File: config.mk
export PLATFORM = ihp-sg13g2
export DESIGN_NAME = econet_tx_buffered_flat
export DESIGN_NICKNAME = d
export VERILOG_FILES = /design/src/rtl/econet_tx_buffered_if.sv /design/src/rtl/econet_tx_buffered.sv /design/src/flat_wrapper.sv
export SDC_FILE = /design/constraint.sdc
export NUM_CORES = 1
export LEC_CHECK = 0
export ABC_AREA = 1
export BUFFER_PORTS_ARGS = -buffer_cell sg13g2_buf_2
export CAP_MARGIN = 10
export CORE_ASPECT_RATIO = 0.7
export CORE_MARGIN = 25
export CORE_UTILIZATION = 65
export CTS_BUF_LIST = sg13g2_buf_4
export DETAILED_ROUTE_END_ITERATION = 6
export GPL_TIMING_DRIVEN = 0
export PLACE_DENSITY = 0.88
export RECOVER_POWER = 25
export SYNTH_ARGS = -nofsm -noshare
export SYNTH_HDL_FRONTEND = slang
export SYNTH_SLANG_ARGS = --single-unit
File: constraint.sdc
create_clock -name econet_clk -period 6.6 [get_ports econet_clk]
set_clock_uncertainty 0.05 [all_clocks]
set_input_delay 0.66 -clock econet_clk [delete_from_list [all_inputs] [get_ports econet_clk]]
set_output_delay 0.66 -clock econet_clk [all_outputs]
set_load 0.05 [all_outputs]
File: src/rtl/econet_tx_buffered_if.sv
// Frame request, buffer read port, serial line and status signals of the
// Econet buffered transmitter.
interface econet_tx_buffered_if #(
  parameter int ECO_CNTWIDTH = 9
);
  logic                    start;
  logic [ECO_CNTWIDTH-1:0] start_ptr;
  logic [ECO_CNTWIDTH-1:0] byte_count;
  logic                    abort;
  logic                    buf_rd;
  logic [ECO_CNTWIDTH-1:0] buf_addr;
  logic [7:0]              buf_data;
  logic                    tx_data;
  logic                    tx_en;
  logic                    busy;
  logic                    done;
  logic                    aborted;

  // master: CPU/buffer side; slave: the transmitter
  modport master (
    output start, start_ptr, byte_count, abort, buf_data,
    input  buf_rd, buf_addr, tx_data, tx_en, busy, done, aborted
  );

  modport slave (
    input  start, start_ptr, byte_count, abort, buf_data,
    output buf_rd, buf_addr, tx_data, tx_en, busy, done, aborted
  );
endinterface

File: src/rtl/econet_tx_buffered.sv
// Econet/ADLC HDLC transmitter: reads a frame from a circular buffer and sends
// opening flags, bit-stuffed data, bit-stuffed CRC-16/X.25 FCS and a closing flag.
module econet_tx_buffered #(
  parameter int FLAG_COUNT   = 1,
  parameter int ECO_CNTWIDTH = 9,
  parameter int ABORT_ONES   = 8
) (
  input logic                 econet_clk,
  input logic                 valid_rst,
  econet_tx_buffered_if.slave tx_if
);
  localparam int         AW        = ECO_CNTWIDTH;
  localparam int         ACW       = $clog2(ABORT_ONES + 1);
  localparam logic [7:0] FLAG_BYTE = 8'h7E;

  typedef enum logic [2:0] {S_IDLE, S_FLAG, S_DATA, S_FCS, S_CLOSE, S_ABORT} state_t;

  state_t         r_state, w_state;
  logic [3:0]     r_bit_idx, w_bit_idx;
  logic [3:0]     r_flag_cnt, w_flag_cnt;
  logic [2:0]     r_ones, w_ones, w_ones_base;
  logic           r_stuff, w_stuff;
  logic [15:0]    r_shreg, w_shreg;
  logic [15:0]    r_crc, w_crc;
  logic [7:0]     r_next_byte;
  logic [AW-1:0]  r_rd_ptr, w_rd_ptr;
  logic [AW-1:0]  r_fetch_left, w_fetch_left;
  logic [AW-1:0]  r_bytes_left, w_bytes_left;
  logic [ACW-1:0] r_abort_cnt, w_abort_cnt;
  logic           r_tx_data, w_tx_data, r_tx_en, w_tx_en;
  logic           r_busy, r_done, w_done, r_aborted, w_aborted;
  logic           r_buf_rd, w_buf_rd;
  logic [AW-1:0]  r_buf_addr, w_buf_addr;
  logic           w_load, w_crc_en;

  function automatic logic [15:0] crc_step(input logic [15:0] crc, input logic b);
    return (crc >> 1) ^ (((crc[0] ^ b) == 1'b1) ? 16'h8408 : 16'h0000);
  endfunction

  // Every register describes the bit currently on the line; this block picks the next one.
  always_comb begin
    // NOTE: every combinational output gets a default first so no path can infer a latch.
    w_state      = r_state;
    w_bit_idx    = r_bit_idx;
    w_flag_cnt   = r_flag_cnt;
    w_stuff      = 1'b0;
    w_shreg      = r_shreg;
    w_crc        = r_crc;
    w_rd_ptr     = r_rd_ptr;
    w_fetch_left = r_fetch_left;
    w_bytes_left = r_bytes_left;
    w_abort_cnt  = r_abort_cnt;
    w_tx_data    = 1'b1;
    w_tx_en      = 1'b1;
    w_done       = 1'b0;
    w_aborted    = r_aborted;
    w_buf_rd     = 1'b0;
    w_buf_addr   = r_buf_addr;
    w_load       = 1'b0;
    w_crc_en     = 1'b0;

    case (r_state)
      S_IDLE: begin
        w_tx_en = 1'b0;
        if (tx_if.start && !r_done && tx_if.byte_count != '0) begin
          w_state      = S_FLAG;
          w_tx_en      = 1'b1;
          w_tx_data    = FLAG_BYTE[0];
          w_bit_idx    = 4'd0;
          w_flag_cnt   = 4'd0;
          w_aborted    = 1'b0;
          w_crc        = 16'hFFFF;
          w_buf_rd     = 1'b1;
          w_buf_addr   = tx_if.start_ptr;
          w_rd_ptr     = tx_if.start_ptr + AW'(1);
          w_fetch_left = tx_if.byte_count - AW'(1);
          w_bytes_left = tx_if.byte_count;
        end
      end
      S_FLAG: begin
        if (r_bit_idx[2:0] != 3'd7) begin
          w_bit_idx = r_bit_idx + 4'd1;
          w_tx_data = FLAG_BYTE[w_bit_idx[2:0]];
        end else if (r_flag_cnt == 4'(FLAG_COUNT - 1)) begin
          w_load = 1'b1;
        end else begin
          w_flag_cnt = r_flag_cnt + 4'd1;
          w_bit_idx  = 4'd0;
          w_tx_data  = FLAG_BYTE[0];
        end
      end
      S_DATA, S_FCS: begin
        if (!r_stuff && r_ones == 3'd5) begin
          w_stuff   = 1'b1;
          w_tx_data = 1'b0;
        end else if (r_bit_idx != ((r_state == S_DATA) ? 4'd7 : 4'd15)) begin
          w_bit_idx = r_bit_idx + 4'd1;
          w_tx_data = r_shreg[w_bit_idx];
          w_crc_en  = (r_state == S_DATA);
        end else if (r_state == S_DATA && r_bytes_left != AW'(1)) begin
          w_load       = 1'b1;
          w_bytes_left = r_bytes_left - AW'(1);
        end else if (r_state == S_DATA) begin
          w_state   = S_FCS;
          w_shreg   = ~r_crc;
          w_bit_idx = 4'd0;
          w_tx_data = ~r_crc[0];
        end else begin
          w_state   = S_CLOSE;
          w_bit_idx = 4'd0;
          w_tx_data = FLAG_BYTE[0];
        end
      end
      S_CLOSE: begin
        if (r_bit_idx[2:0] != 3'd7) begin
          w_bit_idx = r_bit_idx + 4'd1;
          w_tx_data = FLAG_BYTE[w_bit_idx[2:0]];
        end else begin
          w_state = S_IDLE;
          w_tx_en = 1'b0;
          w_done  = 1'b1;
        end
      end
      S_ABORT: begin
        if (r_abort_cnt == ACW'(ABORT_ONES)) begin
          w_state   = S_IDLE;
          w_tx_en   = 1'b0;
          w_done    = 1'b1;
          w_aborted = 1'b1;
        end else begin
          w_abort_cnt = r_abort_cnt + ACW'(1);
        end
      end
      default: begin
        w_state = S_IDLE;
        w_tx_en = 1'b0;
      end
    endcase

    // Start the next byte from the prefetch register and fetch the one after it.
    if (w_load) begin
      w_state   = S_DATA;
      w_shreg   = {8'h00, r_next_byte};
      w_bit_idx = 4'd0;
      w_tx_data = r_next_byte[0];
      w_crc_en  = 1'b1;
      if (r_fetch_left != '0) begin
        w_buf_rd     = 1'b1;
        w_buf_addr   = r_rd_ptr;
        w_rd_ptr     = r_rd_ptr + AW'(1);
        w_fetch_left = r_fetch_left - AW'(1);
      end
    end

    if (tx_if.abort && r_state != S_IDLE && r_state != S_ABORT) begin
      w_state     = S_ABORT;
      w_tx_data   = 1'b1;
      w_tx_en     = 1'b1;
      w_abort_cnt = ACW'(1);
      w_stuff     = 1'b0;
      w_crc_en    = 1'b0;
      w_buf_rd    = 1'b0;
      w_buf_addr  = r_buf_addr;
    end

    if (w_crc_en) w_crc = crc_step(r_crc, w_tx_data);

    // Ones run continues across data/FCS but restarts on entry from the flags.
    w_ones_base = (r_state == S_DATA || r_state == S_FCS) ? r_ones : 3'd0;
    w_ones      = ((w_state == S_DATA || w_state == S_FCS) && !w_stuff && w_tx_data)
                  ? w_ones_base + 3'd1 : 3'd0;
  end

  always_ff @(posedge econet_clk or posedge valid_rst) begin
    if (valid_rst) begin
      r_state      <= S_IDLE;
      r_bit_idx    <= '0;
      r_flag_cnt   <= '0;
      r_ones       <= '0;
      r_stuff      <= 1'b0;
      r_shreg      <= '0;
      r_crc        <= '0;
      r_next_byte  <= '0;
      r_rd_ptr     <= '0;
      r_fetch_left <= '0;
      r_bytes_left <= '0;
      r_abort_cnt  <= '0;
      r_tx_data    <= 1'b1;
      r_tx_en      <= 1'b0;
      r_busy       <= 1'b0;
      r_done       <= 1'b0;
      r_aborted    <= 1'b0;
      r_buf_rd     <= 1'b0;
      r_buf_addr   <= '0;
    end else begin
      // NOTE: non-blocking assignments so every register samples pre-edge values.
      r_state      <= w_state;
      r_bit_idx    <= w_bit_idx;
      r_flag_cnt   <= w_flag_cnt;
      r_ones       <= w_ones;
      r_stuff      <= w_stuff;
      r_shreg      <= w_shreg;
      r_crc        <= w_crc;
      r_rd_ptr     <= w_rd_ptr;
      r_fetch_left <= w_fetch_left;
      r_bytes_left <= w_bytes_left;
      r_abort_cnt  <= w_abort_cnt;
      r_tx_data    <= w_tx_data;
      r_tx_en      <= w_tx_en;
      r_busy       <= (w_state != S_IDLE);
      r_done       <= w_done;
      r_aborted    <= w_aborted;
      r_buf_rd     <= w_buf_rd;
      r_buf_addr   <= w_buf_addr;
      if (r_buf_rd) r_next_byte <= tx_if.buf_data;
    end
  end

  assign tx_if.tx_data  = r_tx_data;
  assign tx_if.tx_en    = r_tx_en;
  assign tx_if.busy     = r_busy;
  assign tx_if.done     = r_done;
  assign tx_if.aborted  = r_aborted;
  assign tx_if.buf_rd   = r_buf_rd;
  assign tx_if.buf_addr = r_buf_addr;
endmodule

File: src/flat_wrapper.sv
// flat-port wrapper written by rule: the top's interface ports become plain ports
module econet_tx_buffered_flat 
#(
  parameter int FLAG_COUNT   = 1,
  parameter int ECO_CNTWIDTH = 9,
  parameter int ABORT_ONES   = 8
)
  (econet_clk, valid_rst, tx_if_start, tx_if_start_ptr, tx_if_byte_count, tx_if_abort, tx_if_buf_data, tx_if_buf_rd, tx_if_buf_addr, tx_if_tx_data, tx_if_tx_en, tx_if_busy, tx_if_done, tx_if_aborted);
  econet_tx_buffered_if #(.ECO_CNTWIDTH(ECO_CNTWIDTH)) tx_if_i ();
  input logic econet_clk;
  input logic valid_rst;
  input wire logic [$bits(tx_if_i.start)-1:0] tx_if_start;
  input wire logic [$bits(tx_if_i.start_ptr)-1:0] tx_if_start_ptr;
  input wire logic [$bits(tx_if_i.byte_count)-1:0] tx_if_byte_count;
  input wire logic [$bits(tx_if_i.abort)-1:0] tx_if_abort;
  input wire logic [$bits(tx_if_i.buf_data)-1:0] tx_if_buf_data;
  output wire logic [$bits(tx_if_i.buf_rd)-1:0] tx_if_buf_rd;
  output wire logic [$bits(tx_if_i.buf_addr)-1:0] tx_if_buf_addr;
  output wire logic [$bits(tx_if_i.tx_data)-1:0] tx_if_tx_data;
  output wire logic [$bits(tx_if_i.tx_en)-1:0] tx_if_tx_en;
  output wire logic [$bits(tx_if_i.busy)-1:0] tx_if_busy;
  output wire logic [$bits(tx_if_i.done)-1:0] tx_if_done;
  output wire logic [$bits(tx_if_i.aborted)-1:0] tx_if_aborted;
  assign tx_if_i.start = tx_if_start;
  assign tx_if_i.start_ptr = tx_if_start_ptr;
  assign tx_if_i.byte_count = tx_if_byte_count;
  assign tx_if_i.abort = tx_if_abort;
  assign tx_if_i.buf_data = tx_if_buf_data;
  assign tx_if_buf_rd = tx_if_i.buf_rd;
  assign tx_if_buf_addr = tx_if_i.buf_addr;
  assign tx_if_tx_data = tx_if_i.tx_data;
  assign tx_if_tx_en = tx_if_i.tx_en;
  assign tx_if_busy = tx_if_i.busy;
  assign tx_if_done = tx_if_i.done;
  assign tx_if_aborted = tx_if_i.aborted;
  econet_tx_buffered #(.FLAG_COUNT(FLAG_COUNT), .ECO_CNTWIDTH(ECO_CNTWIDTH), .ABORT_ONES(ABORT_ONES)) u_core (.econet_clk(econet_clk), .valid_rst(valid_rst), .tx_if(tx_if_i));
endmodule
* Yosys cells after proc, flatten, opt, wreduce, memory -nomap -nowiden
Memories as Yosys holds them, arrays and structs flattened. Index checks and enable logic that the tools add are counted.
Operators by class: bitwise operators 4, eq/ne operators 29, muxes and demuxes 97, order comparisons 2, reductions and logical operators 37, add/subtract/negate cells 9
Operators by type and width (count):
- $mux 16 | 10
- $mux 9 | 16
- $mux 4 | 14
- $mux 1 | 36
- $mux 3 | 11
- $sub 9x1->9 const B | 3
- $add 9x1->9 const B | 2
- $pmux 9 s2 | 1
- $reduce_bool 9->1 | 2
- $not 16->16 | 1
- $pmux 4 s4 | 1
- $reduce_bool 2->1 | 8
- $xor 15x16->16 | 1
- $pmux 3 s5 | 1
- $add 4x1->4 const B | 3
- $eq 3x2->1 const B | 4
- $ne 2x1->1 const B | 6
- $ne 2x2->1 const B | 5
- $reduce_and 5->1 | 2
- $eq 3x3->1 const B | 3
- $ne 9x1->1 const B | 1
- $logic_and 1x1->1 | 8
- $ne 4x2->1 const B | 2
- $pmux 1 s4 | 2
- 26 further kinds | 35
Word-level totals: logic and storage cells 198, output and inout bits 15, memories 1, flip-flop bits (word level) 101, memory bits (read-only) 8
Memory list:
- (no name shown) | depth 8, width 1, read ports 1, clocked after memory_dff 0, wr ports 0, RTL line econet_tx_buffered.sv:117 | w_tx_data = FLAG_BYTE[w_bit_idx[2:0]];

* Depth between registers and ports, before layout
Gate-level depths: netlist of run 1.
depth after elaboration 13, gate-level depth with buffers 19

* Least setup slack after synthesis of run 1
No wires, ideal clock.
path kind input to register, from in tx_if_byte_count[0], to reg u_core.r_crc[10], arrival 1.744 ns, cell stages on the path 15, path slack 4.687 ns, path buffers 0, cells stage by stage nor3_2 > nand2_2 > nor2_2 > nand2_2 > nor2_2 > nand3_1 > a21oi_2 > nor2_1 > nand2_2 > nand2_2 > nand2_2 > nand2_2 > nand3_1 > nor2b_2 > nor2b_2
On the way: word-level cells in the longest chain between the ends 10
RTL lines:
- start: declaration | RTL line flat_wrapper.sv:14 | input wire logic [$bits(tx_if_i.byte_count)-1:0] tx_if_byte_count;
- $reduce_bool 9->1 * | RTL line econet_tx_buffered.sv:65 | if (tx_if.start && !r_done && tx_if.byte_count != '0) begin
- $logic_and 1x1->1 * | RTL line econet_tx_buffered.sv:65
- $mux 1 | RTL line econet_tx_buffered.sv:65
- $pmux 1 s4 | RTL line econet_tx_buffered.sv:62 | case (r_state)
- $mux 1 | RTL line econet_tx_buffered.sv:141 | if (w_load) begin
- $mux 1 | RTL line econet_tx_buffered.sv:155 | if (tx_if.abort && r_state != S_IDLE && r_state != S_ABORT) begin
- $xor 1x1->1 | RTL line econet_tx_buffered.sv:37 | return (crc >> 1) ^ (((crc[0] ^ b) == 1'b1) ? 16'h8408 : 16'h0000);
- $mux 16 | RTL line econet_tx_buffered.sv:37
- $xor 15x16->16 | RTL line econet_tx_buffered.sv:37
- $mux 16 | RTL line econet_tx_buffered.sv:166 | if (w_crc_en) w_crc = crc_step(r_crc, w_tx_data);
- end signal: assignment | RTL line econet_tx_buffered.sv:203 | r_crc <= w_crc;
- end: declaration | RTL line econet_tx_buffered.sv:24 | logic [15:0] r_crc, w_crc;
Every way passes the cells marked *; elsewhere a longest branch is shown, timed or not. A chain may end at the register's enable or synchronous reset.

* Final worst setup path of run 1
from in tx_if_byte_count[0], to reg u_core.r_rd_ptr[5]
On the way: word-level cells in the longest chain between the ends 6
RTL lines:
- $reduce_bool 9->1 * | RTL line econet_tx_buffered.sv:65
- $logic_and 1x1->1 * | RTL line econet_tx_buffered.sv:65
- $mux 9 * | RTL line econet_tx_buffered.sv:65
- $mux 9 * | RTL line econet_tx_buffered.sv:62
- $mux 9 | RTL line econet_tx_buffered.sv:147 | if (r_fetch_left != '0) begin
- $mux 9 * | RTL line econet_tx_buffered.sv:141
- named net u_core.w_rd_ptr[5] | RTL line econet_tx_buffered.sv:26 | logic [AW-1:0] r_rd_ptr, w_rd_ptr;
- end signal: assignment | RTL line econet_tx_buffered.sv:204 | r_rd_ptr <= w_rd_ptr;
- end: declaration | RTL line econet_tx_buffered.sv:26
The timed path passes the listed nets; every way through them passes the cells marked *.

==> reports/results.ini, run 1 <==
[detailed_routing]
wl_metal2_um=9680
drc=0
wl_um=19800
metal3_length_um=9210
wl_metal4_um=883
drt_iter0_markers=434
wl_per_cell_um=24.7
drtPass1Iterations=4
antenna_left=0
via_per_inst=6.33
vias=5074

[grt]
use_metal3_pct=14.6
grt_overflow=0
gr-usage-metal2_pct=21.7
grt_pass1_vias=5016
grt_pass1_wl_um=31900
grt_usage_pct=8.92
grtUsagemetal4_pct=0.160
top_usage_layer=Metal2
grt_max_degree=17
antenna_found_initial=0

[power]
power.density_nw_per_um2=175
switchingPower_uw=562
leakage_uw=0.287
switching_share_pct=29.6
power.clock.fraction_pct=12.4
pwr-share-seq_pct=59.7
p_int_uw=1340
peakVddDrop_mv=2.25
power_frac_comb_pct=27.9

[critical_path]
required_ps=6720
crit_type=in2reg
crit_path_max_fanout=8
worst_setup_path_start_kind=input port
worst_ep_arrival_time_ps=2490
worst_setup_path_end_kind=register

[synth]
synth_top_cell_by_area=dfrbpq_1
synth_comb_area_leader=simple AND/OR/NAND/NOR gates
synthSimpleGateAreaFrac_pct=24.3
synth-seq-cells=100
netlist-cell-type-count=34
ys_warn_count=1
ys_seq_area_share_pct=49.5
synthCells=689
synth_xor_area_share_pct=1.17
synth-compound-area-share_pct=14.4
synth_top_area_share_pct=49.5
yosysMostFrequentCell=inv_1
synth_area_leaders=dfrbpq_1, nand2_1, inv_1, o21ai_1, a22oi_1
avgSynthCellArea_um2=14.4
syn_nets=719
syn_area_um2=9890
synthMuxAreaShare_pct=0.367
synthTopCellsByCount=inv_1, dfrbpq_1, nand2_1, nor2_1, o21ai_1
yosys_most_used_dff=dfrbpq_1

[finish]
nets=822
area_growth_pct=10.1
drive_gt1_share_pct=15.1
fill_cells=627
antennaDiodeCount=0
finish.utilization_pct=75.4

[status]
violations=max-fanout violations
outcome=complete, but fails checks

[clock_network]
cts_buffers=17
cts_hold_buffers=0
clk_pin_slew_worst_paths_ps=60
ctsLongestPathBuffers=2
cts_resized=0
cts_root_buffer=buf_4
clk_latency_ps=300
ctsHtreeMaxLevel=4
numClockSinks=100
cts_tree=built
cts_setup_buffers=0

[sta]
finalHoldViolCount=0
drv_fanout=1
worst_pin_slew_ps=417
period_minus_slack_ps=2370
fin_crit_sh_pct=35.9
relSlewSlack_pct=83.4
fmax_ghz=0.422
rsz0062_at_grt=no
setup_viol=0
finalMaxSlewViolations=0
tns_ps=0

[hold_path]
hp-class=reg2reg

[placed_design]
dp_hpwl_um=15800
place.gp.congestion=0.518
portBuffers=44

[die]
chipWidth_um=197
io_pins=45
n_tap_cell=0
rows=26
fp.coreArea_um2=14400
die-area_um2=30200
die_h_um=153
initial_core_util_pct=68.5

[job]
maxCapViolCount=0

layer usage:
layer   vias to the layer above  part of all wire [%]
Metal1                     2526                     -
Metal2                     2338                    49
Metal3                      206                    47
Metal4                        4                   4.5
Metal5                        -                  0.12
critical path, cell delays in order:
cell	delay, ps
buf_2	90
nor3_2	180
nand2_2	80
nor2_2	100
nand2_2	70
nor2_2	110
nand3_1	140
nand2_1	60
nor2_1	50
buf_4	90
buf_1	170
nor2_2	140
buf_8	110
buf_1	230
inv_8	80
o21ai_1	50
a221oi_1	90
stage by stage:
step	instance area, um2	hold slack (ps)	instances	setup slack (ps)	total power [uW]
floorplan	9890	208	689	3960	1500
global placement	10300	213	733	3340	1620
detailed placement	10600	216	773	3950	1670
CTS	10900	230	802	4280	1900
global route	10900	241	802	4130	1990
finish	10900	231	802	4230	1900
power groups by stage:
stage                     logic [uW]  clock network [uW]  registers [uW]
after global routing             583                 262            1150
after detailed placement         522                   0            1140
after floorplan                  320                   0            1180
after CTS                        523                 239            1130
after global placement           480                   0            1140
final                            530                 236            1140
layout make-up:
cell class                 instances  area (um2)  area share (%)
sequential                       100        4900            45.0
buffer                            23         258            2.37
inverter                         131         746            6.85
timing repair buffer              84         689            6.33
multi-input combinational        435        3990            36.6
clock inverter                    12        65.3           0.600
clock buffer                      17         247            2.27
path summary, 6_finish.rpt:
check / slack [ps] / end / cells past startpoint / startpoint
worst max-delay path: 4230 / u_core.r_rd_ptr[5] / 17 / tx_if_byte_count[0]
worst min-delay path: 230 / u_core.r_shreg[12] / 1 / u_core.r_crc[12]
worst max register to register: 4310 / u_core.r_rd_ptr[5] / 19 / u_core.r_state[1]
worst min register to register: 230 / u_core.r_shreg[12] / 1 / u_core.r_crc[12]
max in group asynchronous: 4870 / u_core.r_ones[1] / 6 / valid_rst
min in group asynchronous: 750 / u_core.tx_if.done / 3 / valid_rst
cells by family after synthesis:
logic type,count (synthesis)
XOR/XNOR,8
AO/OA/AOI/OAI,143
flip-flops,100
AND/OR/NAND/NOR,282
multiplexers,2
buffers and inverters,154
sequential cells by signal, indices dropped and copies added (netlist names), 3 cells and up:
| name | count |
|---|---|
| u_core.r_fetch_left | 9 |
| u_core.r_state | 3 |
| u_core.r_bit_idx | 4 |
| u_core.r_shreg | 16 |
| u_core.r_next_byte | 8 |
| u_core.r_abort_cnt | 4 |
| u_core.r_rd_ptr | 9 |
| u_core.tx_if.buf_addr | 9 |
| u_core.r_crc | 16 |
| u_core.r_ones | 3 |
| u_core.r_bytes_left | 9 |
| u_core.r_flag_cnt | 4 |
placed cells by master, fill, tap and decap left out, drive strengths merged:
master / instances
inv: 143
buf: 124
nand2: 114
dfrbpq: 100
nor2: 69
o21ai: 54
a22oi: 40
nand3: 39
a21oi: 39
nor3: 28
nor2b: 10
xnor2: 8
nand2b: 7
a21o: 7
nand4: 5
nand3b: 4
a221oi: 3
and2: 2
mux2: 2
nor4: 2
or2: 1
and3: 1
Power figures use the tool's default switching activity.
==> run 2: changes to the inputs <==
--- a/config.mk
+++ b/config.mk
@@ -10,11 +10,11 @@
 export CAP_MARGIN = 10
 export CORE_ASPECT_RATIO = 0.7
 export CORE_MARGIN = 25
-export CORE_UTILIZATION = 65
+export CORE_UTILIZATION = 55
 export CTS_BUF_LIST = sg13g2_buf_4
 export DETAILED_ROUTE_END_ITERATION = 6
 export GPL_TIMING_DRIVEN = 0
-export PLACE_DENSITY = 0.88
+export PLACE_DENSITY = 0.79
 export RECOVER_POWER = 25
 export SYNTH_ARGS = -nofsm -noshare
 export SYNTH_HDL_FRONTEND = slang
==> constraint.sdc (replaced) <==
create_clock -name econet_clk -period 2.1 [get_ports econet_clk]
set_clock_uncertainty 0.05 [all_clocks]
set_input_delay 0.21 -clock econet_clk [delete_from_list [all_inputs] [get_ports econet_clk]]
set_output_delay 0.21 -clock econet_clk [all_outputs]
set_load 0.05 [all_outputs]
==> reports/results.ini, run 2 (synthesis gave the netlist of run 1 again) <==
[detailed_routing]
drt_iter0_markers=350
drc=0
wl_per_cell_um=24.3
antenna_left=0
drtPass1Iterations=4
vias=4977
wl_um=19700
via_per_inst=6.14

[placed_design]
place.gp.congestion=0.496
portBuffers=44
placed_cells=773
dp_hpwl_um=15400

[grt]
grt_pass1_wl_um=31700
grt_pass1_vias=5067
grt_usage_pct=7.93
grt_overflow=0
antenna_found_initial=0
grt_max_degree=17

[clock_network]
cts_tree=built
cts_buffers=17
clk_latency_ps=310
cts_root_buffer=buf_4
ctsLongestPathBuffers=2
clk_pin_slew_worst_paths_ps=50
numClockSinks=100
ctsHtreeMaxLevel=4

[hold_path]
hp-class=in2reg
hp-start=tx_if_buf_data[5]

[critical_path]
worstSetupStartpoint=u_core.r_state[0]
crit_path_max_fanout=8
reg2reg_from=u_core.r_state[0]
crit_type=reg2reg
worst_ep_arrival_time_ps=2090
worst_setup_path_end_kind=register
reg2reg_slack_ps=140
required_ps=2220
worst_setup_path_start_kind=register

[die]
die-area_um2=34100
io_pins=45
chipWidth_um=210
n_tap_cell=0
initial_core_util_pct=56.4
rows=29
die_h_um=162
fp.coreArea_um2=17500

[sta]
drv_fanout=1
period_minus_slack_ps=1960
finalHoldViolCount=0
rsz0062_at_grt=no
worst_pin_slew_ps=264
fin_crit_sh_pct=93.4
relSlewSlack_pct=89.5
setup_viol=0
finalMaxSlewViolations=0
fmax_ghz=0.510

[status]
outcome=complete, but fails checks
violations=max-fanout violations

[finish]
area_growth_pct=11.9
drive_gt1_share_pct=16.0
final_cell_mix=inv_1, nand2_1, dfrbpq_1, nor2_1, o21ai_1
nets=831
largestRegisters=u_core.r_crc: 16 flops, u_core.r_shreg: 16 flops
fin_cells=811
antennaDiodeCount=0
final_common_cell=inv_1

[power]
leakage_uw=0.456
pwr-share-seq_pct=59.8
switching_share_pct=29.2
power.density_nw_per_um2=539
switchingPower_uw=1740
p_int_uw=4220
peakVddDrop_mv=10.4
power.total_uw=5970
power_frac_comb_pct=27.8
power.clock.fraction_pct=12.4

[job]
maxCapViolCount=0

[run 2: cell count changes in the layout (fill, tap and decap cells not counted), sizes merged]
cell | previous run | this run
dlygate4sd3 | 0 | 6
buf | 124 | 127
[run 2: worst max-delay path, stage by stage (launching register included)]
cell	delay [ps]
dfrbpq_1	240
nor2_1	150
nand2_1	150
inv_1	100
nor2_1	70
nand2_1	60
buf_8	80
inv_1	40
buf_4	80
buf_2	140
a21oi_2	210
nor2_2	100
buf_4	100
buf_1	140
a22oi_1	110
[run 2: final cells by class]
type                            count  area, um2
Clock inverter                     12       65.3
Clock buffer                       17        247
Fill cell                         927       6460
Sequential cell                   100       4900
Inverter                          131        748
Timing Repair Buffer               93        831
Buffer                             23        258
Multi-Input combinational cell    435       4020
[run 2: final timing paths]
kind | end | depth (start not counted)
setup reg to reg | u_core.r_crc[6] | 14
max in group asynchronous | u_core.r_crc[4] | 5
hold / removal | u_core.r_next_byte[5] | 3
hold reg to reg | u_core.r_shreg[13] | 1
setup / recovery | u_core.r_crc[6] | 14
min in group asynchronous | u_core.r_state[2] | 4
[run 2: per-layer routing]
layer	wire length, um	vias up	track usage [%]	part of all wire [%]
Metal5	4	-	0	0.020
Metal3	9470	154	13.4	48
Metal2	9500	2271	18.8	48
Metal1	-	2550	-	-
Metal4	693	2	0.0781	3.5
[run 2: timing repair]
action | in CTS | in global routing
endpoints found under the setup margin | 13 | 32
hold endpoints to repair | 3 | 3
hold buffers | 3 | 3
pin swaps | 0 | 2
setup buffers | 0 | 3
gates resized for setup | 6 | 6
[run 2: per-stage QoR]
step           utilization [%]  setup TNS, ps  worst slack [ps]  hold slack [ps]  instance area [um2]
3_3_place_gp              58.7              0               339              212                10300
3_5_place_dp              60.4           -928              -106              219                10600
4_1_cts                   62.6              0              5.32             1.09                11000
5_1_grt                   63.1              0              16.3             2.20                11100
2_1_floorplan                -              0               637              208                 9890
6_report                  63.1              0               138             23.7                11100
[run 2: power by group through the flow]
stage               Sequential [uW]  Combinational (uW)  Clock, uW
floorplan                      3710                1000          0
global placement               3570                1520          0
detailed placement             3600                1620          0
CTS                            3570                1640        760
global route                   3610                1830        824
finish                         3570                1660        742
==> run 3: changes to the inputs <==
--- a/config.mk
+++ b/config.mk
@@ -10,11 +10,10 @@
 export CAP_MARGIN = 10
 export CORE_ASPECT_RATIO = 0.7
 export CORE_MARGIN = 25
-export CORE_UTILIZATION = 55
+export CORE_UTILIZATION = 30
 export CTS_BUF_LIST = sg13g2_buf_4
 export DETAILED_ROUTE_END_ITERATION = 6
 export GPL_TIMING_DRIVEN = 0
-export PLACE_DENSITY = 0.79
 export RECOVER_POWER = 25
 export SYNTH_ARGS = -nofsm -noshare
 export SYNTH_HDL_FRONTEND = slang
==> reports/results.ini, run 3 (synthesis gave the netlist of run 1 again) <==
[detailed_routing]
via_per_inst=5.90
antenna_left=0
drt_iter0_markers=256
vias=4823
drtPass1Iterations=5
wl_per_cell_um=24.8
drc=0
wl_um=20300

[finish]
ff_latch_area_um2=4900
antennaDiodeCount=0
final_common_cell=inv_1
finish.utilization_pct=34.9
final_cell_mix=inv_1, nand2_1, dfrbpq_1, nor2_1
fin_cells=818
finalInstanceArea_um2=11100
drive_gt1_share_pct=16.5
multiInputGateArea_um2=4020
area_growth_pct=12.5
fill_cells=2096
nets=838
largestRegisters=u_core.r_crc: 16 flops, u_core.r_shreg: 16 flops

[sta]
fin_crit_sh_pct=93.8
finalMaxSlewViolations=0
setup_viol=0
drv_fanout=1
post-route-worst-setup-slack_ps=131
fmax_ghz=0.508
worst_pin_slew_ps=284
rsz0062_at_grt=no
relSlewSlack_pct=88.7
period_minus_slack_ps=1970
finalHoldViolCount=0

[clock_network]
ctsLongestPathBuffers=2
cts_tree=built
clk_pin_slew_worst_paths_ps=50
cts_root_buffer=buf_4
cts_buffers=17
clk_latency_ps=300
ctsHtreeMaxLevel=4
numClockSinks=100

[job]
maxCapViolCount=0

[die]
rows=39
chipWidth_um=267
fp.coreArea_um2=31900
n_tap_cell=0
die_h_um=202
io_pins=45
die-area_um2=53900
initial_core_util_pct=31.0

[grt]
grt_pass1_vias=5071
grt_usage_pct=4.94
grt_overflow=0
grt_pass1_wl_um=31900
grt_max_degree=17
antenna_found_initial=0

[critical_path]
required_ps=2220
cpPeakStageDelay_ps=240
worst_setup_path_end_kind=register
crit_type=reg2reg
worst_ep_arrival_time_ps=2090
crit_path_top_delay_cell=dfrbpq_1
crit_family=buffers and inverters
crit_buf_inv=9
crit_path_max_fanout=8
worst_setup_path_start_kind=register
crit_chain=inv_1 > nand2_1 > inv_1 > nor2_1 > nand2_1 > buf_8 > buf_2 > inv_1 > buf_4 > buf_2 > a21oi_2 > nor2_2 > buf_4 > buf_2 > a22oi_1

[placed_design]
placed_area_um2=10600
portBuffers=44
dp_hpwl_um=15600
placed_cells=773
place.gp.congestion=0.482
pre_cts_ws_ps=-258

[power]
peakVddDrop_mv=17.6
leakage_uw=1.34
power.density_nw_per_um2=536

[status]
violations=max-fanout violations
outcome=complete, but fails checks

[hold_path]
hp-class=in2reg

## run 3: worst register-to-register path, delay by kind of cell, from the launching register on
kind                   cells  stage delay, ps
flip-flops                 1             240
buffers and inverters      9             960
AO/OA/AOI/OAI              2             160
AND/OR/NAND/NOR            4             420
## run 3: repair_timing
| action | in CTS | in global routing |
|---|---|---|
| resized for setup | 8 | 8 |
| endpoints found under the hold margin | 3 | 3 |
| pin swaps | 0 | 3 |
| hold buffers | 3 | 3 |
| setup buffers | 0 | 10 |
| endpoints found under the setup margin | 34 | 25 |
## run 3: layer usage
metal	GRT usage, %	wire length [um]	up-vias
Metal1	-	-	2564
Metal2	10.2	9510	2183
Metal3	9.39	10300	74
Metal4	0.197	429	2
Metal5	0	6	-
## run 3: metrics by stage
step	hold slack [ps]	total power [uW]	TNS, ps
global route	1.20	6290	0
CTS	2.65	5960	0
detailed placement	216	5210	-3670
global placement	216	5140	0
finish	49.0	5960	0
floorplan	208	4710	0
## run 3: final timing paths
check / startpoint / endpoint / slack [ps] / cells after the start
setup / recovery: u_core.r_state[2] / u_core.r_crc[2] / 130 / 15
hold / removal: tx_if_byte_count[0] / u_core.r_fetch_left[0] / 50 / 2
setup reg to reg: u_core.r_state[2] / u_core.r_crc[2] / 130 / 15
hold reg to reg: u_core.r_crc[8] / u_core.r_shreg[8] / 230 / 1
max in group asynchronous: valid_rst / u_core.r_crc[8] / 1200 / 5
min in group asynchronous: valid_rst / u_core.r_shreg[14] / 370 / 4
## run 3: area by class of cell
| cell class | instances | share of cell area (%) |
|---|---|---|
| Buffer | 23 | 2.32 |
| Clock buffer | 17 | 2.22 |
| Clock inverter | 12 | 0.587 |
| Inverter | 131 | 6.75 |
| Multi-Input combinational cell | 435 | 36.1 |
| Sequential cell | 100 | 44.1 |
| Timing Repair Buffer | 100 | 7.98 |
## run 3: where the power goes
part	total (uW)	internal, uW	switching, uW
clock	744	313	429
combinational	1660	594	1070
sequential	3560	3320	234
total	5960	4230	1730
